## src/rtl/fetch_pkg.sv

```systemverilog
// Shared types for the instruction fetch stage: default widths, the fetch
// FSM state encoding and the prefetch-queue entry layout.
package fetch_pkg;

  localparam int FETCH_ADDR_W = 32;
  localparam int FETCH_DATA_W = 32;

  typedef enum logic {
    RUN   = 1'b0,
    DRAIN = 1'b1
  } fetch_state_t;

  // One buffered instruction: the PC it was fetched from and the word itself.
  typedef struct packed {
    logic [FETCH_ADDR_W-1:0] pc;
    logic [FETCH_DATA_W-1:0] data;
  } fetch_entry_t;

endpackage

```

## src/rtl/sync_fifo.sv

```systemverilog
// Small synchronous FIFO with a synchronous clear. The head word is shown
// combinationally on rd_data. A push while full is accepted only when a
// pop happens in the same cycle; a pop while empty is ignored.
module sync_fifo #(
  parameter int WIDTH = 32,
  parameter int DEPTH = 2
) (
  input  logic                     clk,
  input  logic                     rst_n,
  input  logic                     clear,
  input  logic                     push,
  input  logic [WIDTH-1:0]         wr_data,
  input  logic                     pop,
  output logic [WIDTH-1:0]         rd_data,
  output logic [$clog2(DEPTH):0]   count
);

  localparam int PTR_W = $clog2(DEPTH);
  localparam int CNT_W = PTR_W + 1;

  logic [WIDTH-1:0] mem [DEPTH];
  logic [PTR_W-1:0] wr_ptr;
  logic [PTR_W-1:0] rd_ptr;
  logic             full;
  logic             empty;
  logic             do_push;
  logic             do_pop;

  assign full    = (count == CNT_W'(DEPTH));
  assign empty   = (count == '0);
  assign do_pop  = pop & ~empty;
  assign do_push = push & (~full | do_pop);
  assign rd_data = mem[rd_ptr];

  // Pointer and occupancy bookkeeping; pointers wrap modulo DEPTH.
  always_ff @(posedge clk or negedge rst_n) begin
    if (!rst_n) begin
      wr_ptr <= '0;
      rd_ptr <= '0;
      count  <= '0;
    end else if (clear) begin
      wr_ptr <= '0;
      rd_ptr <= '0;
      count  <= '0;
    end else begin
      if (do_push) wr_ptr <= wr_ptr + PTR_W'(1);
      if (do_pop)  rd_ptr <= rd_ptr + PTR_W'(1);
      case ({do_push, do_pop})
        2'b10:   count <= count + CNT_W'(1);
        2'b01:   count <= count - CNT_W'(1);
        default: count <= count;
      endcase
    end
  end

  // Storage array; contents are only meaningful below the count.
  always_ff @(posedge clk) begin
    if (do_push && !clear) mem[wr_ptr] <= wr_data;
  end

endmodule

```

## src/rtl/instr_fetch_unit.sv

```systemverilog
// Instruction fetch stage: takes PCs from program_counter, issues in-order
// memory requests, buffers returned words and presents them to decode.
// Optional feature macro: IFU_BYPASS_EN (same-cycle response forwarding
// when the queue is empty and decode is ready).
//
// Handshakes: a transfer happens on any cycle where valid and ready are both
// high at the rising edge; valid never depends on ready of the same channel
// (pc_ready is the exception: it is the accept strobe valid&ready). The memory
// response channel has no ready: credit guarantees a queue slot per request.
module instr_fetch_unit
  import fetch_pkg::*;
#(
  parameter int ADDR_W = FETCH_ADDR_W,
  parameter int DATA_W = FETCH_DATA_W,
  parameter int DEPTH  = 2
) (
  input  logic                   clk,
  input  logic                   rst,
  input  logic [ADDR_W-1:0]      pc_in,
  input  logic                   pc_valid,
  output logic                   pc_ready,
  input  logic                   flush,
  output logic                   imem_req_valid,
  input  logic                   imem_req_ready,
  output logic [ADDR_W-1:0]      imem_req_addr,
  input  logic                   imem_rsp_valid,
  input  logic [DATA_W-1:0]      imem_rsp_data,
  output logic                   instr_valid,
  input  logic                   instr_ready,
  output logic [ADDR_W-1:0]      instr_pc,
  output logic [DATA_W-1:0]      instr_data,
  output logic                   dbg_state,
  output logic [$clog2(DEPTH):0] dbg_drop_cnt
);

  localparam int CNT_W = $clog2(DEPTH) + 1;

  fetch_state_t      state_q, state_d;
  logic [CNT_W-1:0]  inflight_q;
  logic [CNT_W-1:0]  drop_q, drop_d;
  logic [CNT_W-1:0]  q_count;
  logic [CNT_W-1:0]  tag_count;
  logic [ADDR_W-1:0] tag_head;
  fetch_entry_t      q_head;
  fetch_entry_t      q_wr;
  logic              q_empty;
  logic              credit;
  logic              accept;
  logic              rsp_any;
  logic              rsp_live;
  logic              bypass;
  logic              q_push;
  logic              q_pop;

  // A response slot is reserved for every outstanding request.
  assign credit = ({1'b0, inflight_q} + {1'b0, q_count}) < (CNT_W+1)'(DEPTH);

  // Requests are held off during reset, while draining and on a flush cycle.
  assign imem_req_valid = rst & pc_valid & credit & (state_q == RUN) & ~flush;
  assign imem_req_addr  = {pc_in[ADDR_W-1:2], 2'b00};
  assign accept         = imem_req_valid & imem_req_ready;
  assign pc_ready       = accept;

  // Responses with nothing outstanding are stray and ignored everywhere.
  assign rsp_any  = imem_rsp_valid & (inflight_q != '0);
  assign rsp_live = rsp_any & (tag_count != '0) & (state_q == RUN) & ~flush;

  assign q_empty = (q_count == '0);

`ifdef IFU_BYPASS_EN
  assign bypass = rsp_live & q_empty & instr_ready;
`else
  assign bypass = 1'b0;
`endif

  assign q_push  = rsp_live & ~bypass;
  assign q_pop   = ~q_empty & instr_ready;
  assign q_wr.pc   = tag_head;
  assign q_wr.data = imem_rsp_data;

  sync_fifo #(
    .WIDTH (ADDR_W),
    .DEPTH (DEPTH)
  ) u_tag_fifo (
    .clk     (clk),
    .rst_n   (rst),
    .clear   (flush),
    .push    (accept),
    .wr_data (pc_in),
    .pop     (rsp_live),
    .rd_data (tag_head),
    .count   (tag_count)
  );

  sync_fifo #(
    .WIDTH ($bits(fetch_entry_t)),
    .DEPTH (DEPTH)
  ) u_prefetch_q (
    .clk     (clk),
    .rst_n   (rst),
    .clear   (flush),
    .push    (q_push),
    .wr_data (q_wr),
    .pop     (q_pop),
    .rd_data (q_head),
    .count   (q_count)
  );

  // Decode view: queue head first, else a forwarded response, else zeros.
  always_comb begin
    instr_valid = 1'b0;
    instr_pc    = '0;
    instr_data  = '0;
    if (!q_empty) begin
      instr_valid = 1'b1;
      instr_pc    = q_head.pc;
      instr_data  = q_head.data;
    end else if (bypass) begin
      instr_valid = 1'b1;
      instr_pc    = tag_head;
      instr_data  = imem_rsp_data;
    end
  end

  // Outstanding request count: +1 per accept, -1 per counted response.
  always_ff @(posedge clk or negedge rst) begin
    if (!rst) begin
      inflight_q <= '0;
    end else begin
      case ({accept, rsp_any})
        2'b10:   inflight_q <= inflight_q + CNT_W'(1);
        2'b01:   inflight_q <= inflight_q - CNT_W'(1);
        default: inflight_q <= inflight_q;
      endcase
    end
  end

  // FSM state and stale-response counter registers.
  always_ff @(posedge clk or negedge rst) begin
    if (!rst) begin
      state_q <= RUN;
      drop_q  <= '0;
    end else begin
      state_q <= state_d;
      drop_q  <= drop_d;
    end
  end

  // Next state: flush re-counts what is still in flight; DRAIN discards
  // responses until that count reaches zero.
  always_comb begin
    state_d = state_q;
    drop_d  = drop_q;
    if (flush) begin
      drop_d  = inflight_q - CNT_W'(rsp_any);
      state_d = (drop_d != '0) ? DRAIN : RUN;
    end else if (state_q == DRAIN) begin
      if (drop_q == '0) begin
        state_d = RUN;
      end else if (rsp_any) begin
        drop_d = drop_q - CNT_W'(1);
        if (drop_q == CNT_W'(1)) state_d = RUN;
      end
    end
  end

  assign dbg_state    = state_q;
  assign dbg_drop_cnt = drop_q;

endmodule

```

## config.mk

```make
export PLATFORM = asap7
export DESIGN_NAME = instr_fetch_unit
export DESIGN_NICKNAME = d
export VERILOG_FILES = /design/src/rtl/fetch_pkg.sv /design/src/rtl/sync_fifo.sv /design/src/rtl/instr_fetch_unit.sv
export SDC_FILE = /design/constraint.sdc
export NUM_CORES = 1
export LEC_CHECK = 0
export ABC_AREA = 1
export BUFFER_PORTS_ARGS = -buffer_cell BUFx2_ASAP7_75t_R
export CORE_MARGIN = 1
export CORE_UTILIZATION = 45
export CORNER = TC
export DETAILED_ROUTE_END_ITERATION = 12
export GPL_TIMING_DRIVEN = 0
export HOLD_SLACK_MARGIN = 3.0
export PLACE_DENSITY = 0.77
export SKIP_LAST_GASP = 1
export SYNTH_ARGS = -nofsm -noshare
export SYNTH_HDL_FRONTEND = slang
export SYNTH_SLANG_ARGS = --single-unit
export TNS_END_PERCENT = 1
```

## constraint.sdc

```tcl
# times in ps, capacitances in fF
create_clock -name clk -period 320 [get_ports clk]
set_input_delay 32 -clock clk [delete_from_list [all_inputs] [get_ports clk]]
set_output_delay 32 -clock clk [all_outputs]
set_load 0.5 [all_outputs]
```

==> flow_metrics.tcl, run 1 <==
set metrics [dict create \
    outcome "complete, but fails checks" \
    failed_checks "setup timing" \
    endpoint_kind "output port" \
    cts_root_buf "BUFx4" \
    cts_made_buffers 26 \
    ir_worst_vdd_uv 6120 \
    crit_type "reg2out" \
    p_per_area_nw_per_um2 20700 \
    die_w_um 19.6 \
    start_util 0.459 \
    drc 0 \
    clkSlewWorstSetupHoldPaths_ps 15 \
    r2r-end "u_prefetch_q.mem[1][25]" \
    core_um2 303 \
    grt_pass1_wl_um 5070 \
    synth-async-reset-ratio 0.0634 \
    grt_pass1_vias 10500 \
    drv_cap 0 \
    min-delay-start "pc_in[26]" \
    die_y_um 19.6 \
    fmax_mhz 3030 \
    rsz0062_at_grt "true" \
    clkLatencyLatePin_ps 98 \
    utilization 0.601 \
    grt_start_max_net_pins 14 \
    hold_depth 6 \
    final.period_utilization 1.03 \
    synthCells 1091 \
    first_iter_violations 162 \
    tns_ps -304 \
    rrSetupSlack_ps 7 \
    routed-via-count 11200 \
    synth_cell_types 29 \
    rows 64 \
    reg2regPathDepth 9 \
    place_area_um2 156 \
    drive_gt1_frac 0.385 \
    detail-route-antenna-nets 0 \
    timing.hold.ws_ps 6.01 \
    setup_viol 61 \
    syn2layout_area_growth_pct 30.8 \
    dieArea_um2 384 \
    layout_commonest_cell "BUFx2" \
    finalNetCount 1616 \
    worst_pin_slew_ps 67.8 \
    io_buffers 169 \
    drt_pass1_iterations 3 \
    required_ps 288 \
    min_path_type "in2reg" \
    skew_ps 7.43 \
    yosys_register_bits 205 \
    ios 173 \
    hold_viol_final 0 \
    synth_area_um2 139 \
    gp_congestion 0.554 \
    fill_cells 1446 \
    final_cell_area_um2 182 \
    setup_slack_ps -10.5 \
    finalMaxSlewViolations 0 \
    hpwl_um 2170 \
    min_to "u_tag_fifo.mem[0][26]" \
    yosys_warnings 1 \
    grt-ovfl-total 0 \
    relSlewSlack 0.788 \
    crit_arrival_ps 299 \
    cp_max_fo 10 \
    cts_tree "done" \
    p_leak_nw 159 \
    cts_sinks 205 \
    r2r-start "inflight_q[1]" \
    post-route-min-period_ps 331 \
    grt_usage 0.0998 \
    htree_levels 1 \
    yosysSeqAreaShare 0.437 \
    clock_path_buffers 3 \
    via_per_inst 6.61 \
    num_antenna_cells 0 \
    final_cell_mix "BUFx2, AO21x1, DFFHQNx1, NOR2x1, INVx1" \
    avgSynthCellArea_um2 0.128 \
    startpoint_type "register" \
    wire_per_inst_um 1.91 \
    synth_ff_type "DFFHQNx1" \
    wl_um 3230 \
    place_ws_ps -16.9 \
]
synth_stat cells, types with 3 or more instances:
library cell  number  area (µm²)
BUFx2             91        6.63
XOR2x2             5       0.802
NAND2x2           10        1.46
NAND2x1           67        5.86
NAND3x1            5       0.802
BUFx4f             8       0.933
NOR2x2             4       0.583
AND2x2             3       0.262
DFFHQNx1         192        56.0
AOI21x1           68        7.93
DFFASRHQNx1       13        4.93
NOR2x1           173        15.1
AND3x1             5       0.437
AO21x1           260        22.7
INVx1             86        3.76
BUFx3             10       0.875
OAI21x1           40        4.67
OR4x1             32        3.27
OR3x1              4       0.350
through the flow:
stage | std cells | power, mW
after detailed placement | 1401 | 2.99
final | 1691 | 3.77
after floorplan | 1104 | 2.66
after CTS | 1674 | 3.75
after global routing | 1691 | 3.89
after global placement | 1401 | 2.97
cells by family (layout without fill, tap and decap cells):
group / after synthesis / in the layout / share of synthesized area
xor+xnor: 6 / 6 / 0.00691
simple gates: 306 / 307 / 0.205
compound gates: 371 / 371 / 0.256
buf+inv: 201 / 659 / 0.0943
flops: 205 / 205 / 0.437
other cells: 2 / 15 / 0.000628
per-layer routing:
| layer | global-route usage | up-vias | wire length (µm) |
|---|---|---|---|
| M4 | 0.0251 | 111 | 367 |
| M7 | 0 | - | 0 |
| M2 | 0.232 | 5917 | 1210 |
| M5 | 0.0199 | 0 | 95 |
| M3 | 0.207 | 722 | 1560 |
| M1 | - | 4433 | - |
| M6 | 0 | 0 | 0 |
how the worst max path moves through the flow:
stage | startpoint | to | depth (start not counted)
CTS | u_prefetch_q.count[0] | instr_pc[29] | 7
detailed placement | inflight_q[1] | u_tag_fifo.mem[1][16] | 10
floorplan | inflight_q[1] | u_tag_fifo.mem[1][13] | 10
global placement | inflight_q[1] | u_tag_fifo.mem[1][20] | 10
global route | u_prefetch_q.count[1] | instr_pc[24] | 6
finish | u_prefetch_q.count[1] | instr_data[14] | 6
power by group:
part / internal (mW) / switching [mW]
Clock: 0.381 / 0.272
Combinational: 0.876 / 0.710
Sequential: 1.31 / 0.228
what timing repair did:
action | 4_1_cts | 5_1_grt
endpoints found under the hold margin | 152 | 6
pin swaps | 1 | 2
hold buffers | 221 | 6
gates resized for setup | 37 | 15
endpoints found under the setup margin | 163 | 258
gates cloned | 1 | 1
setup buffers | 5 | 11
sequential cells by signal, summed over array words and instances (netlist names):
| register | count |
|---|---|
| dbg_state | 1 |
| u_tag_fifo.wr_ptr | 1 |
| u_tag_fifo.rd_ptr | 1 |
| u_tag_fifo.mem | 64 |
| u_tag_fifo.count | 2 |
| u_prefetch_q.rd_ptr | 1 |
| inflight_q | 2 |
| u_prefetch_q.count | 2 |
| dbg_drop_cnt | 2 |
| u_prefetch_q.wr_ptr | 1 |
| u_prefetch_q.mem | 128 |
worst max-delay path: stages, from the launching register on:
cell,delay (ps)
DFFASRHQNx1,63
AND2x4,29
BUFx12f,22
BUFx12f,21
AO21x1,26
AOI21x1,15
BUFx2,21
final cells by class:
type | count | area, µm² | share of cell area
Timing Repair Buffer | 413 | 30.5 | 0.167
Tap cell | 128 | 3.73 | 0.0205
Clock inverter | 1 | 0.102 | 0.000560
Sequential cell | 205 | 60.9 | 0.334
Multi-Input combinational cell | 684 | 65.3 | 0.359
Buffer | 112 | 10.5 | 0.0577
Clock buffer | 45 | 6.59 | 0.0362
Inverter | 88 | 3.91 | 0.0214
Tie cell | 15 | 0.656 | 0.00360
Note: power is estimated with default switching activity, not from simulation.
==> inputs of run 2 (changes only) <==
- SLEW_MARGIN: not set -> 0
- SYNTH_HIERARCHICAL: not set -> 1
- SYNTH_MINIMUM_KEEP_SIZE: not set -> 0
==> run 2 against run 1 <==
The run still ends with setup timing unresolved. Via count fell by 9.0%. Die area grew 2.0%. Hold slack better by 1.9 ps. Cell area rose by 1.6%. Fmax decreased by 2.2%.
==> flow_metrics.tcl, run 2 <==
set metrics [dict create \
    timing.hold.ws_ps 7.86 \
    routed-via-count 10200 \
    power_frac_seq 0.403 \
    wl_um 3010 \
    min_path_type "in2reg" \
    grt_usage 0.0924 \
    ios 173 \
    synthTopCellsByArea "DFFHQNx1, NOR2x1, AND2x2, AOI21x1, AO21x1" \
    setup_viol 224 \
    dieArea_um2 392 \
    cts_tree "done" \
    endpoint_kind "output port" \
    via_per_inst 6.21 \
    gp_congestion 0.543 \
    p_clk_frac 0.189 \
    fmax_mhz 2960 \
    syn2layout_area_growth_pct 29.9 \
    crit_start "u_prefetch_q/rd_ptr" \
    wire_per_inst_um 1.84 \
    avgSynthCellArea_um2 0.135 \
    worst_pin_slew_ps 65.9 \
    first_iter_violations 125 \
    cp_max_fo 10 \
    reg2regPathDepth 12 \
    yosys_warnings 34 \
    failed_checks "setup timing" \
    drt_pass1_iterations 3 \
    r2r-start "u_prefetch_q/count[0]" \
    cts_root_buf "BUFx4" \
    p_per_area_nw_per_um2 17700 \
    die_w_um 19.8 \
    synth_most_common_cell "NOR2x1" \
    synth_area_um2 142 \
    place_ws_ps -36.4 \
    synth_common_cells "NOR2x1, DFFHQNx1, AND2x2, AO21x1, AOI21x1" \
    drive_gt1_frac 0.541 \
    synthCells 1055 \
    cts_made_buffers 25 \
    crit_arrival_ps 306 \
    final_cell_area_um2 185 \
    layout_commonest_cell "BUFx2" \
    grt_pass1_wl_um 4750 \
    cts_sinks 205 \
    place_area_um2 159 \
    grt_pass1_vias 9914 \
    rows 65 \
    start_util 0.458 \
    top_register "u_prefetch_q/mem" \
    required_ps 288 \
    min-delay-start "imem_rsp_data[25]" \
    clkLatencyLatePin_ps 97 \
    rsz0062_at_grt "true" \
    synth-async-reset-ratio 0.0634 \
    detail-route-antenna-nets 0 \
    finalMaxSlewViolations 0 \
    yosys_register_bits 205 \
    hpwl_um 2040 \
    htree_levels 1 \
    power_mw 3.27 \
    p_comb_frac 0.407 \
    power.switching_mw 0.937 \
    io_buffers 170 \
    hold_depth 5 \
    dp_cells 1366 \
    clkSlewWorstSetupHoldPaths_ps 16 \
    hold_viol_final 0 \
    drc 0 \
    clock_path_buffers 3 \
    p_leak_nw 184 \
    post-route-min-period_ps 338 \
    yosysTopAreaCell "DFFHQNx1" \
    synth_top_area_share 0.393 \
    grt-ovfl-total 0 \
    synth_cell_types 30 \
    utilization 0.595 \
    tns_ps -1773 \
    startpoint_type "register" \
    relSlewSlack 0.794 \
    die_y_um 19.8 \
    finalNetCount 1561 \
    instances_no_fill 1638 \
    largest_register_ff_count 128 \
    crit_type "reg2out" \
    internal_power_mw 2.33 \
    top_regs "u_prefetch_q/mem (128), u_tag_fifo/mem (64)" \
    yosysSeqAreaShare 0.428 \
    final.period_utilization 1.06 \
    final_cell_mix "BUFx2, NOR2x1, DFFHQNx1, AND2x2, AO21x1" \
    drv_cap 0 \
    skew_ps 7.29 \
    p_sw_frac 0.287 \
    synth_ff_type "DFFHQNx1" \
    num_antenna_cells 0 \
    outcome "complete, but fails checks" \
    grt_start_max_net_pins 14 \
    ir_worst_vdd_uv 4490 \
    core_um2 311 \
    setup_slack_ps -17.8 \
]
[run 2: cell type report]
class / instances / area (µm²)
well taps: 130 / 3.79
plain buffers: 103 / 13.7
repair buffers: 397 / 29.5
fillers: 1604 / 126
multi-input cells: 718 / 68.9
tie cells: 15 / 0.656
clock buffers: 42 / 6.01
clock inverters: 3 / 0.248
inverters: 25 / 1.34
flip-flops and latches: 205 / 60.9
[run 2: worst paths after layout]
kind                                           end  slack, ps
hold / removal             u_prefetch_q/mem[1][25]          8
hold reg to reg              u_tag_fifo/mem[0][29]         69
min in group asynchronous      u_tag_fifo/count[1]         21
setup reg to reg           u_prefetch_q/mem[0][24]        -11
setup / recovery                    instr_data[13]        -18
max in group asynchronous      u_prefetch_q/wr_ptr        274
[run 2: cells by family after synthesis]
logic type	after synthesis	share of synthesized area
XOR/XNOR	6	0.00686
buffers and inverters	128	0.0880
flip-flops	205	0.428
other	4	0.00123
AND/OR/NAND/NOR	398	0.250
AO/OA/AOI/OAI	314	0.226
[run 2: power by group through the flow]
stage               Sequential (mW)  Clock, mW  Combinational (mW)
finish                         1.32      0.618                1.33
CTS                            1.32      0.625                1.33
floorplan                      1.33          0               0.966
global placement               1.34          0                1.19
global route                   1.33      0.650                1.40
detailed placement             1.34          0                1.20
[run 2: worst max-delay path, stage by stage (launching register included)]
cell	delay [ps]
DFFASRHQNx1	72
INVx2	18
BUFx6f	27
BUFx6f	29
AOI21x1	14
AND2x2	23
BUFx2	18
[run 2: timing repair]
action,in CTS,in global routing
setup buffers,11,1
resized for setup,65,15
endpoints found under the setup margin,263,259
hold endpoints to repair,154,3
gates cloned,4,0
hold buffers,208,3
[run 2: layer usage]
metal / wire (µm) / track usage / vias up
M1: - / - / 4225
M2: 1180 / 0.206 / 5370
M3: 1490 / 0.196 / 475
M4: 253 / 0.0262 / 104
M5: 90 / 0.0186 / 0
M6: 0 / 0 / 0
M7: 0 / 0 / -
==> inputs of run 3 (changes only) <==
- PLACE_DENSITY: 0.77 -> 0.8
- clock period: 320 -> 277 ps (I/O delays scaled with it)
==> run 3 against run 2 <==
The run still ends with setup timing unresolved. Non-clock buffer count rose by 45. Critical path depth rose by 1. Sequential share of layout area fell by 0.68 points. Highest routed layer unchanged. Combinational power rose by 19%. Critical endpoint is now u_tag_fifo/mem[1][3].
==> flow_metrics.tcl, run 3 (synthesized netlist as in run 2, its figures left out) <==
set metrics [dict create \
    post-route-min-period_ps 332 \
    min-delay-start "pc_in[2]" \
    final.period_utilization 1.20 \
    failed_checks "setup timing" \
    reg2regPathDepth 7 \
    grt_pass1_vias 10200 \
    via_per_inst 6.26 \
    worst_pin_slew_ps 65.0 \
    layout_commonest_cell "BUFx2" \
    rsz0062_at_grt "true" \
    r2r-start "inflight_q[1]" \
    rows 65 \
    dieArea_um2 392 \
    startpoint_type "register" \
    cts_made_buffers 25 \
    ios 173 \
    internal_power_mw 2.70 \
    syn2layout_area_growth_pct 32.7 \
    p_comb_frac 0.415 \
    cp_max_fo 10 \
    endpoint_kind "register" \
    wire_per_inst_um 1.87 \
    cp_slowest_stage_delay_ps 82 \
    grt_pass1_wl_um 5000 \
    clock_path_buffers 3 \
    clkSlewWorstSetupHoldPaths_ps 17 \
    first_iter_violations 170 \
    gp_congestion 0.543 \
    finalMaxSlewViolations 0 \
    tns_ps -12157 \
    die_y_um 19.8 \
    ir_worst_vdd_uv 5660 \
    crit_type "reg2reg" \
    detail-route-antenna-nets 0 \
    r2r-end "u_tag_fifo/mem[1][3]" \
    outcome "complete, but fails checks" \
    final_cell_mix "BUFx2, NOR2x1, DFFHQNx1, AND2x2, AO21x1" \
    setup_viol 267 \
    final_cell_area_um2 189 \
    htree_levels 1 \
    place_ws_ps -66.0 \
    crit_start "inflight_q[1]" \
    routed-via-count 10500 \
    start_util 0.458 \
    p_clk_frac 0.184 \
    cts_tree "done" \
    top_register "u_prefetch_q/mem" \
    crit_arrival_ps 415 \
    wl_um 3160 \
    power.switching_mw 1.11 \
    largest_register_ff_count 128 \
    p_sw_frac 0.291 \
    die_w_um 19.8 \
    required_ps 359 \
    relSlewSlack 0.797 \
    cts_root_buf "BUFx4" \
    io_buffers 170 \
    path_cells "AOI21x1, OA211x2, OAI21x1, NOR2x2, BUFx6f, NOR2x1, AO21x1" \
    wl_m3_um 1550 \
    power_mw 3.80 \
    timing.hold.ws_ps 6.62 \
    finalNetCount 1606 \
    top_regs "u_prefetch_q/mem (128), u_tag_fifo/mem (64)" \
    grt-ovfl-total 0 \
    wl_m2_um 1260 \
    fill_cells 1550 \
    p_per_area_nw_per_um2 20100 \
    power_frac_seq 0.401 \
    hold_viol_final 0 \
    drt_pass1_iterations 4 \
    drc 0 \
    drive_gt1_frac 0.555 \
    core_um2 311 \
    grt_start_max_net_pins 14 \
    cts_sinks 205 \
    dp_cells 1366 \
    skew_ps 7.02 \
    p_leak_nw 188 \
    grt_usage 0.0972 \
    crit_end "u_tag_fifo/mem[1][3]" \
    fmax_mhz 3010 \
    cp_slowest_cell "DFFASRHQNx1" \
    clkLatencyLatePin_ps 96 \
    wl_m4_um 250 \
    instances_no_fill 1684 \
    rrSetupSlack_ps -55 \
    place_area_um2 159 \
    setup_slack_ps -55.3 \
    hpwl_um 2090 \
    num_antenna_cells 0 \
    drv_cap 0 \
    min_path_type "in2reg" \
    utilization 0.608 \
]
## run 3: cell count changes in the layout (fill, tap and decap cells not counted), sizes merged
cell and delta:
BUF +46
## run 3: worst min-delay path by stage
stage,to,slack [ps],depth (start not counted)
floorplan,dbg_drop_cnt[0],7,0
global placement,u_tag_fifo/count[1],37,1
detailed placement,u_tag_fifo/count[1],38,1
CTS,u_tag_fifo/mem[1][0],3,5
global route,u_tag_fifo/mem[0][27],3,5
finish,u_tag_fifo/mem[0][2],7,5
## run 3: final cells by class
type	count	area [µm²]	share of cell area
inverter	25	1.36	0.00717
tap	130	3.79	0.0201
clock buffer	43	5.86	0.0310
buffer	103	13.7	0.0727
clock inverter	3	0.248	0.00131
sequential	205	60.9	0.322
tie	15	0.656	0.00347
timing repair buffer	442	33.0	0.174
multi-input combinational	718	69.5	0.368
## run 3: power groups by stage
stage	Combinational (mW)	Sequential, mW	Clock [mW]
3_5_place_dp	1.39	1.55	0
6_report	1.58	1.52	0.700
3_3_place_gp	1.37	1.55	0
5_1_grt	1.65	1.54	0.734
2_1_floorplan	1.12	1.54	0
4_1_cts	1.57	1.52	0.705
## run 3: layer usage
metal  vias up  track usage  share of wire
M7           -            0              0
M6           0            0              0
M5           0       0.0195          0.030
M4         106       0.0210          0.079
M3         526        0.204           0.49
M2        5594        0.226           0.40
M1        4316            -              -
## run 3: what timing repair did
| action | in CTS | in global routing |
|---|---|---|
| pin swaps | 4 | 1 |
| hold buffers | 243 | 13 |
| gates resized for setup | 77 | 10 |
| setup buffers | 11 | 1 |
| cloned | 4 | 0 |
| hold endpoints to repair | 154 | 16 |
| setup endpoints to repair | 267 | 267 |
## run 3: critical path: cells and delay by family (launching register included)
kind                   cells  cell delay (ps)
flip-flops                 1               82
AO/OA/AOI/OAI              4              139
buffers and inverters      1               35
AND/OR/NAND/NOR            2               52
